File: config.mk
export PLATFORM = asap7
export DESIGN_NAME = seq_mul
export DESIGN_NICKNAME = d
export VERILOG_FILES = /design/src/rtl/alu_pkg.sv /design/src/rtl/mul_flag_gen.sv /design/src/rtl/seq_mul.sv
export SDC_FILE = /design/constraint.sdc
export NUM_CORES = 1
export LEC_CHECK = 0
export BUFFER_PORTS_ARGS = -buffer_cell BUFx2_ASAP7_75t_R
export CORE_ASPECT_RATIO = 0.8
export CORE_MARGIN = 0.75
export CORE_UTILIZATION = 30
export CORNER = TC
export DETAILED_ROUTE_END_ITERATION = 10
export PLACE_DENSITY = 0.52
export SKIP_LAST_GASP = 1
export SLEW_MARGIN = 5
export SYNTH_ARGS = -nofsm -noshare
export SYNTH_HDL_FRONTEND = slang
export SYNTH_HIERARCHICAL = 1
export SYNTH_MINIMUM_KEEP_SIZE = 0
export SYNTH_SLANG_ARGS = --single-unit
File: constraint.sdc
# times in ps, capacitances in fF
create_clock -name clk -period 555 [get_ports clk]
set_clock_uncertainty 10 [all_clocks]
set_input_delay 0 -clock clk [delete_from_list [all_inputs] [get_ports clk]]
set_output_delay 0 -clock clk [all_outputs]
set_load 1 [all_outputs]
File: src/rtl/alu_pkg.sv
// Shared ALU definitions: flag nibble bit positions and multiplier FSM states.
package alu_pkg;

  // Bit positions inside the [N, Z, C, V] flag nibble.
  localparam int FLAG_N = 3;
  localparam int FLAG_Z = 2;
  localparam int FLAG_C = 1;
  localparam int FLAG_V = 0;

  // Sequential multiplier control states.
  typedef enum logic [1:0] {
    IDLE   = 2'd0,
    CALC   = 2'd1,
    FINISH = 2'd2
  } mul_state_t;

endpackage

File: src/rtl/mul_flag_gen.sv
// Flag generator for 2W-bit products; also intended for the divider.
// With i_s low the incoming flags pass through untouched.
module mul_flag_gen
  import alu_pkg::*;
#(
  parameter int WIDTH = 32
) (
  input  logic [2*WIDTH-1:0] i_product,
  input  logic               i_signed,
  input  logic               i_s,
  input  logic [3:0]         i_flag,
  output logic [3:0]         o_flag
);

  logic [WIDTH-1:0] w_lo;
  logic [WIDTH-1:0] w_hi;

  assign w_lo = i_product[WIDTH-1:0];
  assign w_hi = i_product[2*WIDTH-1:WIDTH];

  // Z looks at the low word only; C reports unsigned overflow of the low
  // word, V reports that the high word is not a pure sign extension.
  always_comb begin
    o_flag = i_flag;
    if (i_s) begin
      o_flag[FLAG_N] = w_lo[WIDTH-1];
      o_flag[FLAG_Z] = (w_lo == '0);
      o_flag[FLAG_C] = !i_signed && (w_hi != '0);
      o_flag[FLAG_V] = i_signed && (w_hi != {WIDTH{w_lo[WIDTH-1]}});
    end
  end

endmodule

File: src/rtl/seq_mul.sv
// Radix-2 shift-add multiplier, WIDTH+2 cycles from start to done.
// Signed operands are reduced to magnitudes up front; the sign is reapplied
// to the full 2W-bit product in FINISH.
module seq_mul
  import alu_pkg::*;
#(
  parameter int WIDTH = 32
) (
  input  logic             clk,
  input  logic             rst_n,
  input  logic             start,
  input  logic             signed_mode,
  input  logic             s,
  input  logic [WIDTH-1:0] in1,
  input  logic [WIDTH-1:0] in2,
  input  logic [3:0]       flag_in,
  output logic             busy,
  output logic             done,
  output logic [WIDTH-1:0] result,
  output logic [WIDTH-1:0] result_hi,
  output logic [3:0]       new_flag
);

  localparam int CNT_W = $clog2(WIDTH + 1);

  mul_state_t       r_state;
  mul_state_t       w_state_nxt;
  logic [CNT_W-1:0] r_cnt;

  logic [2*WIDTH-1:0] r_acc;
  logic [WIDTH-1:0]   r_mcand;
  logic [WIDTH-1:0]   r_mplier;
  logic               r_neg;
  logic               r_signed;
  logic               r_s;
  logic [3:0]         r_flag_in;

  logic               w_accept;
  logic               w_last;
  logic [WIDTH-1:0]   w_addend;
  logic [WIDTH:0]     w_sum;
  logic [2*WIDTH-1:0] w_product;
  logic [3:0]         w_flag;

  // Magnitude in W unsigned bits; -2^(W-1) maps onto 2^(W-1) naturally.
  function automatic logic [WIDTH-1:0] magnitude(input logic [WIDTH-1:0] v,
                                                 input logic             en);
    return (en && v[WIDTH-1]) ? -v : v;
  endfunction

  assign w_accept  = (r_state == IDLE) && start;
  assign w_last    = (r_cnt == CNT_W'(1));
  assign w_addend  = r_mplier[0] ? r_mcand : '0;
  assign w_sum     = {1'b0, r_acc[2*WIDTH-1:WIDTH]} + {1'b0, w_addend};
  assign w_product = r_neg ? -r_acc : r_acc;

  // State register.
  always_ff @(posedge clk or negedge rst_n) begin
    if (!rst_n) r_state <= IDLE;
    else        r_state <= w_state_nxt;
  end

  // Next-state logic; busy covers CALC and FINISH.
  always_comb begin
    w_state_nxt = r_state;
    busy        = (r_state != IDLE);
    case (r_state)
      IDLE:    if (start)  w_state_nxt = CALC;
      CALC:    if (w_last) w_state_nxt = FINISH;
      FINISH:  w_state_nxt = IDLE;
      default: w_state_nxt = IDLE;
    endcase
  end

  // Iteration counter: loaded with WIDTH on accept, counts down in CALC.
  always_ff @(posedge clk or negedge rst_n) begin
    if (!rst_n)                r_cnt <= '0;
    else if (w_accept)         r_cnt <= CNT_W'(WIDTH);
    else if (r_state == CALC)  r_cnt <= r_cnt - CNT_W'(1);
  end

  // Operand capture and shift-add datapath; only meaningful while busy.
  always_ff @(posedge clk) begin
    if (w_accept) begin
      r_mcand   <= magnitude(in1, signed_mode);
      r_mplier  <= magnitude(in2, signed_mode);
      r_neg     <= signed_mode && (in1[WIDTH-1] ^ in2[WIDTH-1]);
      r_signed  <= signed_mode;
      r_s       <= s;
      r_flag_in <= flag_in;
      r_acc     <= '0;
    end else if (r_state == CALC) begin
      r_acc    <= {w_sum, r_acc[WIDTH-1:1]};
      r_mplier <= r_mplier >> 1;
    end
  end

  mul_flag_gen #(
    .WIDTH(WIDTH)
  ) u_flag_gen (
    .i_product(w_product),
    .i_signed (r_signed),
    .i_s      (r_s),
    .i_flag   (r_flag_in),
    .o_flag   (w_flag)
  );

  // Output registers: updated in FINISH only, done pulses for one cycle.
  always_ff @(posedge clk or negedge rst_n) begin
    if (!rst_n) begin
      done      <= 1'b0;
      result    <= '0;
      result_hi <= '0;
      new_flag  <= '0;
    end else begin
      done <= (r_state == FINISH);
      if (r_state == FINISH) begin
        result    <= w_product[WIDTH-1:0];
        result_hi <= w_product[2*WIDTH-1:WIDTH];
        new_flag  <= w_flag;
      end
    end
  end

endmodule

; ---- Yosys cells after proc, flatten, opt, wreduce, memory -nomap -nowiden
; Cells that the tools add are included.
[op_classes]
n_mux = 12
eq_ne = 6
bitwise_logic = 1
reduce_logical = 13
add_sub_neg = 5
[op_table]
columns = operator, n
row1 = 2-to-1 mux 32 bit, 5
row2 = 2-to-1 mux 64 bit, 1
row3 = negation 32 bit, 2
row4 = negation 64 bit, 1
row5 = adder 32 x 32 -> 33 bit, 1
row6 = logical NOT 32 bit, 1
row7 = != test 32 bit, 1
row8 = nonzero test 32 bit, 1
row9 = 2-to-1 mux 6 bit, 2
row10 = == test 6 x 1 -> 1 bit (second input constant), 1
row11 = logical AND 1 bit, 6
row12 = subtractor 6 x 1 -> 6 bit (second input constant), 1
row13 = 2-to-1 mux 2 bit, 2
row14 = 2-to-1 mux 4 bit, 1
row15 = != test 2 bit (second input constant), 2
row16 = case mux 2 bit (2 select lines), 1
row17 = nonzero test 2 bit, 2
row18 = == test 2 x 1 -> 1 bit (second input constant), 1
row19 = == test 2 bit (second input constant), 1
row20 = logical NOT 2 bit, 1
row21 = AND reduction 2 bit, 1
row22 = logical NOT 1 bit, 1
row23 = XOR 1 bit, 1
[totals]
register_bits = 212
elab_cells = 50
out_inout_bits = 70
inputBits = 73

; ---- Depth between registers and ports, before layout
; Gate-level depths: netlist (run 1).
[depth]
word_depth = 5
mapped_depth = 16
depth_no_buf = 15

; ---- Modules after synthesis
; The synthesis (run 1) kept the hierarchy.
[modules_own_cells]
columns = mod, cells_each, area_per_inst_um2, seq_area_each_um2, instances
row1 = seq_mul, 1703, 216.236, 68.555, 1
row2 = mul_flag_gen, 40, 4.024, 0.000, 1

; ---- Least setup slack after synthesis (run 1)
; OpenSTA, ideal clock, no wires.
[synth_timing]
kind = register to register
start = register r_mplier[0]
end = register r_acc[63]
synth_period_minus_slack_ps = 610.1
setup_ps = 20.1
slack_ps = -55.1
n_path_buf = 5
path_stages_with_launch = 17
required_ps = 524.9
arrival_ps = 580.0
path_cell_list = DFFHQNx1 BUFx2 BUFx2 BUFx2 BUFx2 BUFx2 OR3x1 FAx1 INVx1 OR4x1 OA21x2 AO221x1 AOI211x1 OA211x2 AO21x1 AND4x1 OA211x2
[synth_between]
elab_chain_len = 2
[synth_rtl]
columns = item, line
row1 = "start, declared", seq_mul.sv:32  ; logic [WIDTH-1:0] r_mplier;
row2 = "start signal, assigned", seq_mul.sv:86  ; r_mplier <= magnitude(in2, signed_mode);
row3 = "start signal, assigned", seq_mul.sv:94  ; r_mplier <= r_mplier >> 1;
row4 = 2-to-1 mux 32 bit, seq_mul.sv:53  ; assign w_addend = r_mplier[0] ? r_mcand : '0;
row5 = adder 32 x 32 -> 33 bit, seq_mul.sv:54  ; assign w_sum = {1'b0, r_acc[2*WIDTH-1:WIDTH]} + {1'b0, w_addend};
row6 = "end signal, assigned", seq_mul.sv:93  ; r_acc <= {w_sum, r_acc[WIDTH-1:1]};
row7 = "end, declared", seq_mul.sv:30  ; logic [2*WIDTH-1:0] r_acc;
; No other way between the ends.
; A chain may end at the register's enable or synchronous reset.

; ---- Worst setup path after layout (run 1)
[layout_timing]
start = register r_acc[15]
end = register new_flag[0]
[layout_between]
elab_chain_len = 5
[layout_rtl]
columns = item, line
row1 = negation 64 bit, seq_mul.sv:55  ; assign w_product = r_neg ? -r_acc : r_acc;
row2 = 2-to-1 mux 64 bit, seq_mul.sv:55
row3 = named net w_product[44], seq_mul.sv:42  ; logic [2*WIDTH-1:0] w_product;
row4 = != test 32 bit, mul_flag_gen.sv:29  ; o_flag[FLAG_V] = i_signed && (w_hi != {WIDTH{w_lo[WIDTH-1]}});
row5 = logical AND 1 bit, mul_flag_gen.sv:29
row6 = 2-to-1 mux 4 bit, mul_flag_gen.sv:25  ; if (i_s) begin
row7 = named net w_flag[0], seq_mul.sv:43  ; logic [3:0] w_flag;
row8 = "end signal, assigned", seq_mul.sv:120  ; new_flag <= w_flag;
row9 = "end, declared", seq_mul.sv:21  ; output logic [3:0] new_flag
; The timed path passes the listed nets, and every way through them passes these cells.

==> impl_results.md, run 1 <==
* Status: finished, final reports clean
* Net count, final at around 2.3k
* Worst Path Required at 622 ps
* Hold EP: r_mcand[6]$_DFFE_PP_
* CP endpoint kind: flip-flop
* Number of DRC markers in iteration 0 at 432
* Ys Warns at 33
* Combinational share of power at 0.348
* Worst reg2reg endpoint: new_flag[0]$_DFFE_PN0P_
* Synth area leader: DFFHQNx1
* Slew @ Worst Pin at between 200 and 250 ps
* Port bufs at 142
* P&R area growth vs syn at 20.07%
* Synth Instances at 1,743
* Commonest cells in the netlist: AO21x1, INVx1, DFFHQNx1, BUFx2, OA21x2
* Fmax at roughly 1800 MHz
* Final ANT Viol Nets at 0
* Max stage delay cell, worst path: DFFHQNx1
* Share of cells above drive strength 1 at 0.4801
* Routed vias at 17.64k
* HP Class: input port to flip-flop
* Tcrit/Tclk final at 0.9837
* Global placer's final weighted congestion at 0.5636
* Max Slew Vio Count at 0
* CTS buffer count at 14
* Min-delay src: in1[6]
* Hold depth at 6
* Sw Share at 0.3208
* DR vias/cell at 7.252
* Sequential share of power at 0.364
* H-Tree Depth at 1
* TNS Setup at 0 ps
* Synth top area share at 0.1787
* Post-synthesis cell type count at 39
* Int Power at 0.9057 mW
* Largest net degree at the start of global routing at between 60 and 70
* Drt first pass iters at 4
* CP arrival at 613 ps
* Startpoint Class: flip-flop
* Peak supply drop at 2.419 mV
* Starting Density at 0.3031
* Net Sw Power at 0.4280 mW
* Most frequent cell after synthesis: AO21x1
* Rows at 89
* Worst r2r src: r_acc[15]$_SDFFE_PP0P_
* TritonCTS clock tree: built
* Total GRT Usage at 0.08214
* Pwr Density at 5044 nW/µm²
* Worst setup path class: flip-flop to flip-flop
* Post-synth ARST share at 0.3632
* Clock group share of total power at 0.288
* Antenna Cells at 0
* Worst r2r path cells at 14
* Clock tree buffer depth at 3
* Tot Pwr at 1.334 mW
* Residual DRC count at 0
* Total wire length at approximately 5.7 mm
* Minimum clock period at roughly 550 ps
* Worst-Skew Late Latency at 84 ps
* Max Cap Viol at 0
* Slew headroom at 0.2572
* Total grt overflow at 0
* Fillers at 3,532
* Setup crit start: r_acc[15]$_SDFFE_PP0P_
* CTS Root Cell: BUFx8
* Leak pwr at 262.5 nW
* Avg WL per Cell at ~2.3 µm
* Hold Fails Final Rpt at 0
* Ys flop type: DFFHQNx1
* Final setup vio count at 0
* Hpwl dp at 4.295 mm
* Clock transition at path regs at 20 ps
* Vias in the first global route at 15.72k
* Die width at 31.79 µm
* Synth area leaders: DFFHQNx1, DFFASRHQNx1, XNOR2x2
* CP Cell Sequence: AND5x1 > AND4x1 > AND4x2 > AND2x2 > AND5x1 > AO21x1 > XNOR2x2 > OR4x1 > OR5x1 > OR4x1 > OA21x2 > AO22x2 > AND3x1 > AO21x1
* Area of the core at 726.7 µm²
* Die ar. at 818.2 µm²
* Die Ht at approximately 26 µm
* Maximum fanout along the worst path at 5
* Worst reg2reg setup slack at 9 ps
* Register bit total from synthesis at 212
* Post-Syn Area at about 220 µm²
* Slowest stage delay, CP at 56 ps
* Clock sinks at 212
* # IOs at around 140
* Wire length of the first global-routing pass at 8.699 mm
* Mean Syn Cell Area at 0.1264 µm²
* Sequential area share after synthesis at 0.3112
==> cells by family (layout without fill, tap and decap cells) <==
| kind of cell | count (synthesis) | after routing | synth area share |
|---|---|---|---|
| AO/OA/AOI/OAI | 495 | 495 | 0.2376 |
| XOR/XNOR | 183 | 183 | 0.1332 |
| adder cells (fa/ha/maj) | 27 | 27 | 0.01642 |
| buffers and inverters | 271 | 662 | 0.07142 |
| flip-flops | 212 | 212 | 0.3112 |
| other | 1 | 77 | 0.0001986 |
| AND/OR/NAND/NOR | 554 | 554 | 0.2299 |
==> per-layer routing <==
metal / track usage / wire length, µm / vias up
M6: 0 / 0 / 0
M5: 0.006442 / 63 / 0
M4: 0.01756 / 479 / 69
M7: 0 / 0 / -
M3: 0.1429 / 2387 / 894
M1: - / - / 6837
M2: 0.2354 / 2781 / 9843
==> critical path, delay by kind of cell (launching register included) <==
kind,cells,cell delay (ps)
AND/OR/NAND/NOR,9,338
AO/OA/AOI/OAI,4,94
flip-flops,1,56
XOR/XNOR,1,40
==> placed cells by master, fill, tap and decap left out, types with 40 or more instances in the layout <==
cell | Yosys | routed
AND2x2 | 79 | 78
AND3x1 | 65 | 63
AND4x1 | 43 | 40
AO21x1 | 198 | 196
BUFx2 | 133 | 424
BUFx3 | 0 | 75
DFFASRHQNx1 | 77 | 77
DFFHQNx1 | 135 | 133
INVx1 | 138 | 139
NAND2x1 | 85 | 85
NOR2x1 | 57 | 57
OA21x2 | 130 | 130
OAI21x1 | 63 | 63
OR2x2 | 56 | 56
OR3x1 | 102 | 102
OR4x1 | 40 | 40
TIEHIx1 | 1 | 77
XNOR2x2 | 109 | 109
XOR2x2 | 74 | 74
==> how the worst max path moves through the flow <==
stage | endpoint | slack, ps
floorplan | new_flag[0]$_DFFE_PN0P_ | -3
global placement | new_flag[0]$_DFFE_PN0P_ | 15
detailed placement | new_flag[0]$_DFFE_PN0P_ | 12
CTS | new_flag[0]$_DFFE_PN0P_ | 10
global route | new_flag[0]$_DFFE_PN0P_ | -0.3
finish | new_flag[0]$_DFFE_PN0P_ | 9
==> flip-flops by register name, summed over array words and instances (netlist names), 2 cells and up <==
| register | count |
|---|---|
| result_hi | 32 |
| r_acc | 64 |
| r_cnt | 6 |
| r_mplier | 32 |
| new_flag | 4 |
| result | 32 |
| r_state | 2 |
| r_mcand | 32 |
| r_flag_in | 4 |
==> final cells by class <==
cell class | count | area [µm²] | area share
clock buffer | 21 | 5.584 | 0.02111
inverter | 138 | 6.036 | 0.02282
tap | 223 | 6.503 | 0.02459
timing repair buffer | 500 | 37.84 | 0.1431
clock inverter | 3 | 0.2479 | 0.0009372
tie | 77 | 3.368 | 0.01273
multi-input combinational | 1259 | 136.3 | 0.5154
sequential | 212 | 68.60 | 0.2594
==> per-stage QoR <==
step	instances	utilization	area (µm²)	hold slack [ps]	worst slack, ps
finish	2433	0.3639	264.5	6.666	9.035
detailed placement	2128	0.3277	238.1	21.23	12.26
CTS	2431	0.3637	264.3	0.2995	10.07
global placement	2128	0.3277	238.1	20.36	14.62
global route	2433	0.3639	264.5	2.726	-0.3080
floorplan	1819	-	224.2	-31.16	-2.873
==> power groups by stage <==
| stage | combinational [mW] | clock (mW) | sequential (mW) |
|---|---|---|---|
| floorplan | 0.315 | 0 | 0.506 |
| global placement | 0.427 | 0 | 0.498 |
| detailed placement | 0.429 | 0 | 0.499 |
| CTS | 0.463 | 0.389 | 0.487 |
| global route | 0.486 | 0.403 | 0.488 |
| finish | 0.464 | 0.384 | 0.486 |
==> repair_timing <==
item	in CTS	in global routing
gates resized for setup	0	1
hold endpoints to repair	120	0
hold buffers	279	0
endpoints found under the setup margin	0	1
setup buffers	0	2
Power figures use the tool's default switching activity.
==> run 2: changes to the inputs <==
--- a/config.mk
+++ b/config.mk
@@ -12,6 +12,7 @@
 export CORNER = TC
 export DETAILED_ROUTE_END_ITERATION = 10
 export PLACE_DENSITY = 0.52
+export SETUP_SLACK_MARGIN = 10.0
 export SKIP_LAST_GASP = 1
 export SLEW_MARGIN = 5
 export SYNTH_ARGS = -nofsm -noshare
==> constraint.sdc (replaced) <==
# times in ps, capacitances in fF
create_clock -name clk -period 555 [get_ports clk]
set_clock_uncertainty 10 [all_clocks]
set_input_delay 111 -clock clk [delete_from_list [all_inputs] [get_ports clk]]
set_output_delay 111 -clock clk [all_outputs]
set_load 1 [all_outputs]
==> impl_results.md, run 2 (same netlist as run 1, synthesis figures left out) <==
* Leak pwr at 243.8 nW (-7.1%)
* Worst Path Required at 621 ps (about the same)
* Worst setup margin at 14.51 ps (+5.479 ps)
* Sequential share of power at 0.373 (+0.009)
* Global placer's final weighted congestion at 0.5527 (-1.9%)
* Minimum clock period at 540.5 ps (-5.479 ps)
* Top reg by flops: r_acc
* CP arrival at 606 ps (-6 ps)
* Placed cells at 2,132 (+0.19%)
* Hold slack at 40.31 ps (+33.65 ps)
* Clock group share of total power at 0.294 (+0.006)
* Max stage delay cell, worst path: DFFHQNx1
* Port bufs at 142 (unchanged)
* Net count, final at 2,017 (-11%)
* Rows at 89 (unchanged)
* Max Cap Viol at 0 (unchanged)
* CP endpoint kind: flip-flop
* Hold Fails Final Rpt at 0 (unchanged)
* Residual DRC count at 0 (unchanged)
* TNS Setup at 0 ps (unchanged)
* RSZ-0062 raised after global routing: true
* P&R area growth vs syn at 11.76%
* # IOs at 143 (unchanged)
* Sw Share at 0.3267 (+0.005811)
* Int Power at 0.8799 mW (-2.9%)
* Largest net degree at the start of global routing at 78 (+15%)
* Final ANT Viol Nets at 0 (unchanged)
* Slew headroom at 0.3455 (+0.08825)
* Total grt overflow at 0 (unchanged)
* Status: finished, final reports clean
* Share of cells above drive strength 1 at 0.4116 (-0.06851)
* Total wire length at 5.517 mm (-3.4%)
* Non-filler cells, final at 2,174 (-11%)
* Final Cell Area at 246.2 µm² (-6.9%)
* Slew @ Worst Pin at 209.4 ps (-28.24 ps)
* Max FFs per register at 64 (unchanged)
* Drt first pass iters at 4 (unchanged)
* Fmax at 1850 MHz (+1.0%)
* TritonCTS clock tree: built
* Leading cell type in the layout, fill and taps excluded: AO21x1
* Die width at 31.79 µm (unchanged)
* CTS buffer count at 15 (+1)
* Startpoint Class: flip-flop
* Hpwl dp at 4.230 mm (-1.5%)
* Worst-Skew Late Latency at 85 ps (about the same)
* Top delay family on crit path: simple AND/OR/NAND/NOR gates
* Total GRT Usage at 0.07884 (-0.003303)
* Combinational share of power at 0.333 (-0.015)
* Post-layout util at 0.3387 (-0.02520)
* Clock tree buffer depth at 3 (unchanged)
* Slowest stage delay, CP at 55 ps (about the same)
* Number of DRC markers in iteration 0 at 406 (-6.0%)
* Pwr Density at 5310 nW/µm² (+5.3%)
* CTS Root Cell: BUFx8
* Final setup vio count at 0 (unchanged)
* Area of the core at 726.7 µm² (unchanged)
* Worst setup path class: flip-flop to flip-flop
* Peak supply drop at 2.585 mV (+6.9%)
* CP bufs+invs at 0 (unchanged)
* Die ar. at 818.2 µm² (unchanged)
* Starting Density at 0.3031 (unchanged)
* Tcrit/Tclk final at 0.9738 (-0.009872)
* Antenna Cells at 0 (unchanged)
* Dpl ws at 5.368 ps (-6.889 ps)
* Die Ht at 25.74 µm (unchanged)
* Clock sinks at 212 (unchanged)
* Tot Pwr at 1.307 mW (-2.0%)
* Most frequent CP cell: AND4x2
* Clock transition at path regs at 17 ps (-3 ps)
* Post-DP Area at 238.6 µm² (+0.22%)
* H-Tree Depth at 1 (unchanged)
* Net Sw Power at 0.4270 mW (-0.24%)
* CP Cell Sequence: AND4x2 > AND4x2 > AND4x2 > AO21x1 > OAI21x1 > NOR2x1 > OA21x2 > XOR2x2 > OR4x1 > OR5x1 > OR4x1 > OA21x2 > AO22x2 > AND3x1 > AO21x1
* Maximum fanout along the worst path at 7 (+2)
* HP Class: input port to asynchronous set/reset pin
* Avg WL per Cell at 2.538 µm (+8.1%)
* DR vias/cell at 7.523 (+3.7%)
* Max Slew Vio Count at 0 (unchanged)
* Vias in the first global route at 14.44k (-8.1%)
* CTS Hold Buffers Added at 0 (-100%)
* Wire length of the first global-routing pass at 8.302 mm (-4.6%)
* Commonest cells after routing, fill and taps aside: AO21x1, BUFx2, INVx1
* Routed vias at 16.36k (-7.3%)
run 2: area by class of cell:
cell class | instances | area [µm²]
Clock inverter | 3 | 0.5103
Clock buffer | 22 | 5.511
Tie cell | 77 | 3.368
Sequential cell | 212 | 68.60
Fill cell | 3476 | 480.5
Tap cell | 223 | 6.503
Multi-Input combinational cell | 1259 | 136.3
Inverter | 138 | 6.036
Timing Repair Buffer | 240 | 19.33
run 2: repair_timing:
action | in CTS | in global routing
endpoints found under the setup margin | 1 | 3
setup buffers | 1 | 16
pin swaps | 1 | 13
resized for setup | 1 | 0
run 2: metal layers:
metal  up-vias  GRT usage  wire [µm]
M6           0          0          0
M2        9179     0.2320       2746
M4          77    0.01813        441
M1        6319          -          -
M5           0   0.007028         71
M7           -          0          0
M3         781     0.1305       2258
run 2: path summary, 6_finish.rpt:
path                                       start                   endpoint  slack, ps  cells past startpoint
hold / removal                             rst_n  result_hi[11]$_DFFE_PN0P_         40                      2
min in group clk                         in1[29]      r_mcand[29]$_DFFE_PP_         44                      3
hold reg to reg             r_cnt[0]$_DFFE_PN0P_       r_cnt[0]$_DFFE_PN0P_         49                      1
setup / recovery           r_acc[2]$_SDFFE_PP0P_    new_flag[0]$_DFFE_PN0P_         15                     15
max in group asynchronous                  rst_n     r_state[0]$_DFFE_PN0P_        433                      2
setup reg to reg           r_acc[2]$_SDFFE_PP0P_    new_flag[0]$_DFFE_PN0P_         15                     15
run 2: power groups by stage:
| stage | combinational, mW | sequential [mW] | clock, mW |
|---|---|---|---|
| final | 0.435 | 0.487 | 0.385 |
| after global routing | 0.455 | 0.490 | 0.404 |
| after CTS | 0.433 | 0.488 | 0.391 |
| after detailed placement | 0.432 | 0.499 | 0 |
| after global placement | 0.431 | 0.499 | 0 |
| after floorplan | 0.315 | 0.506 | 0 |
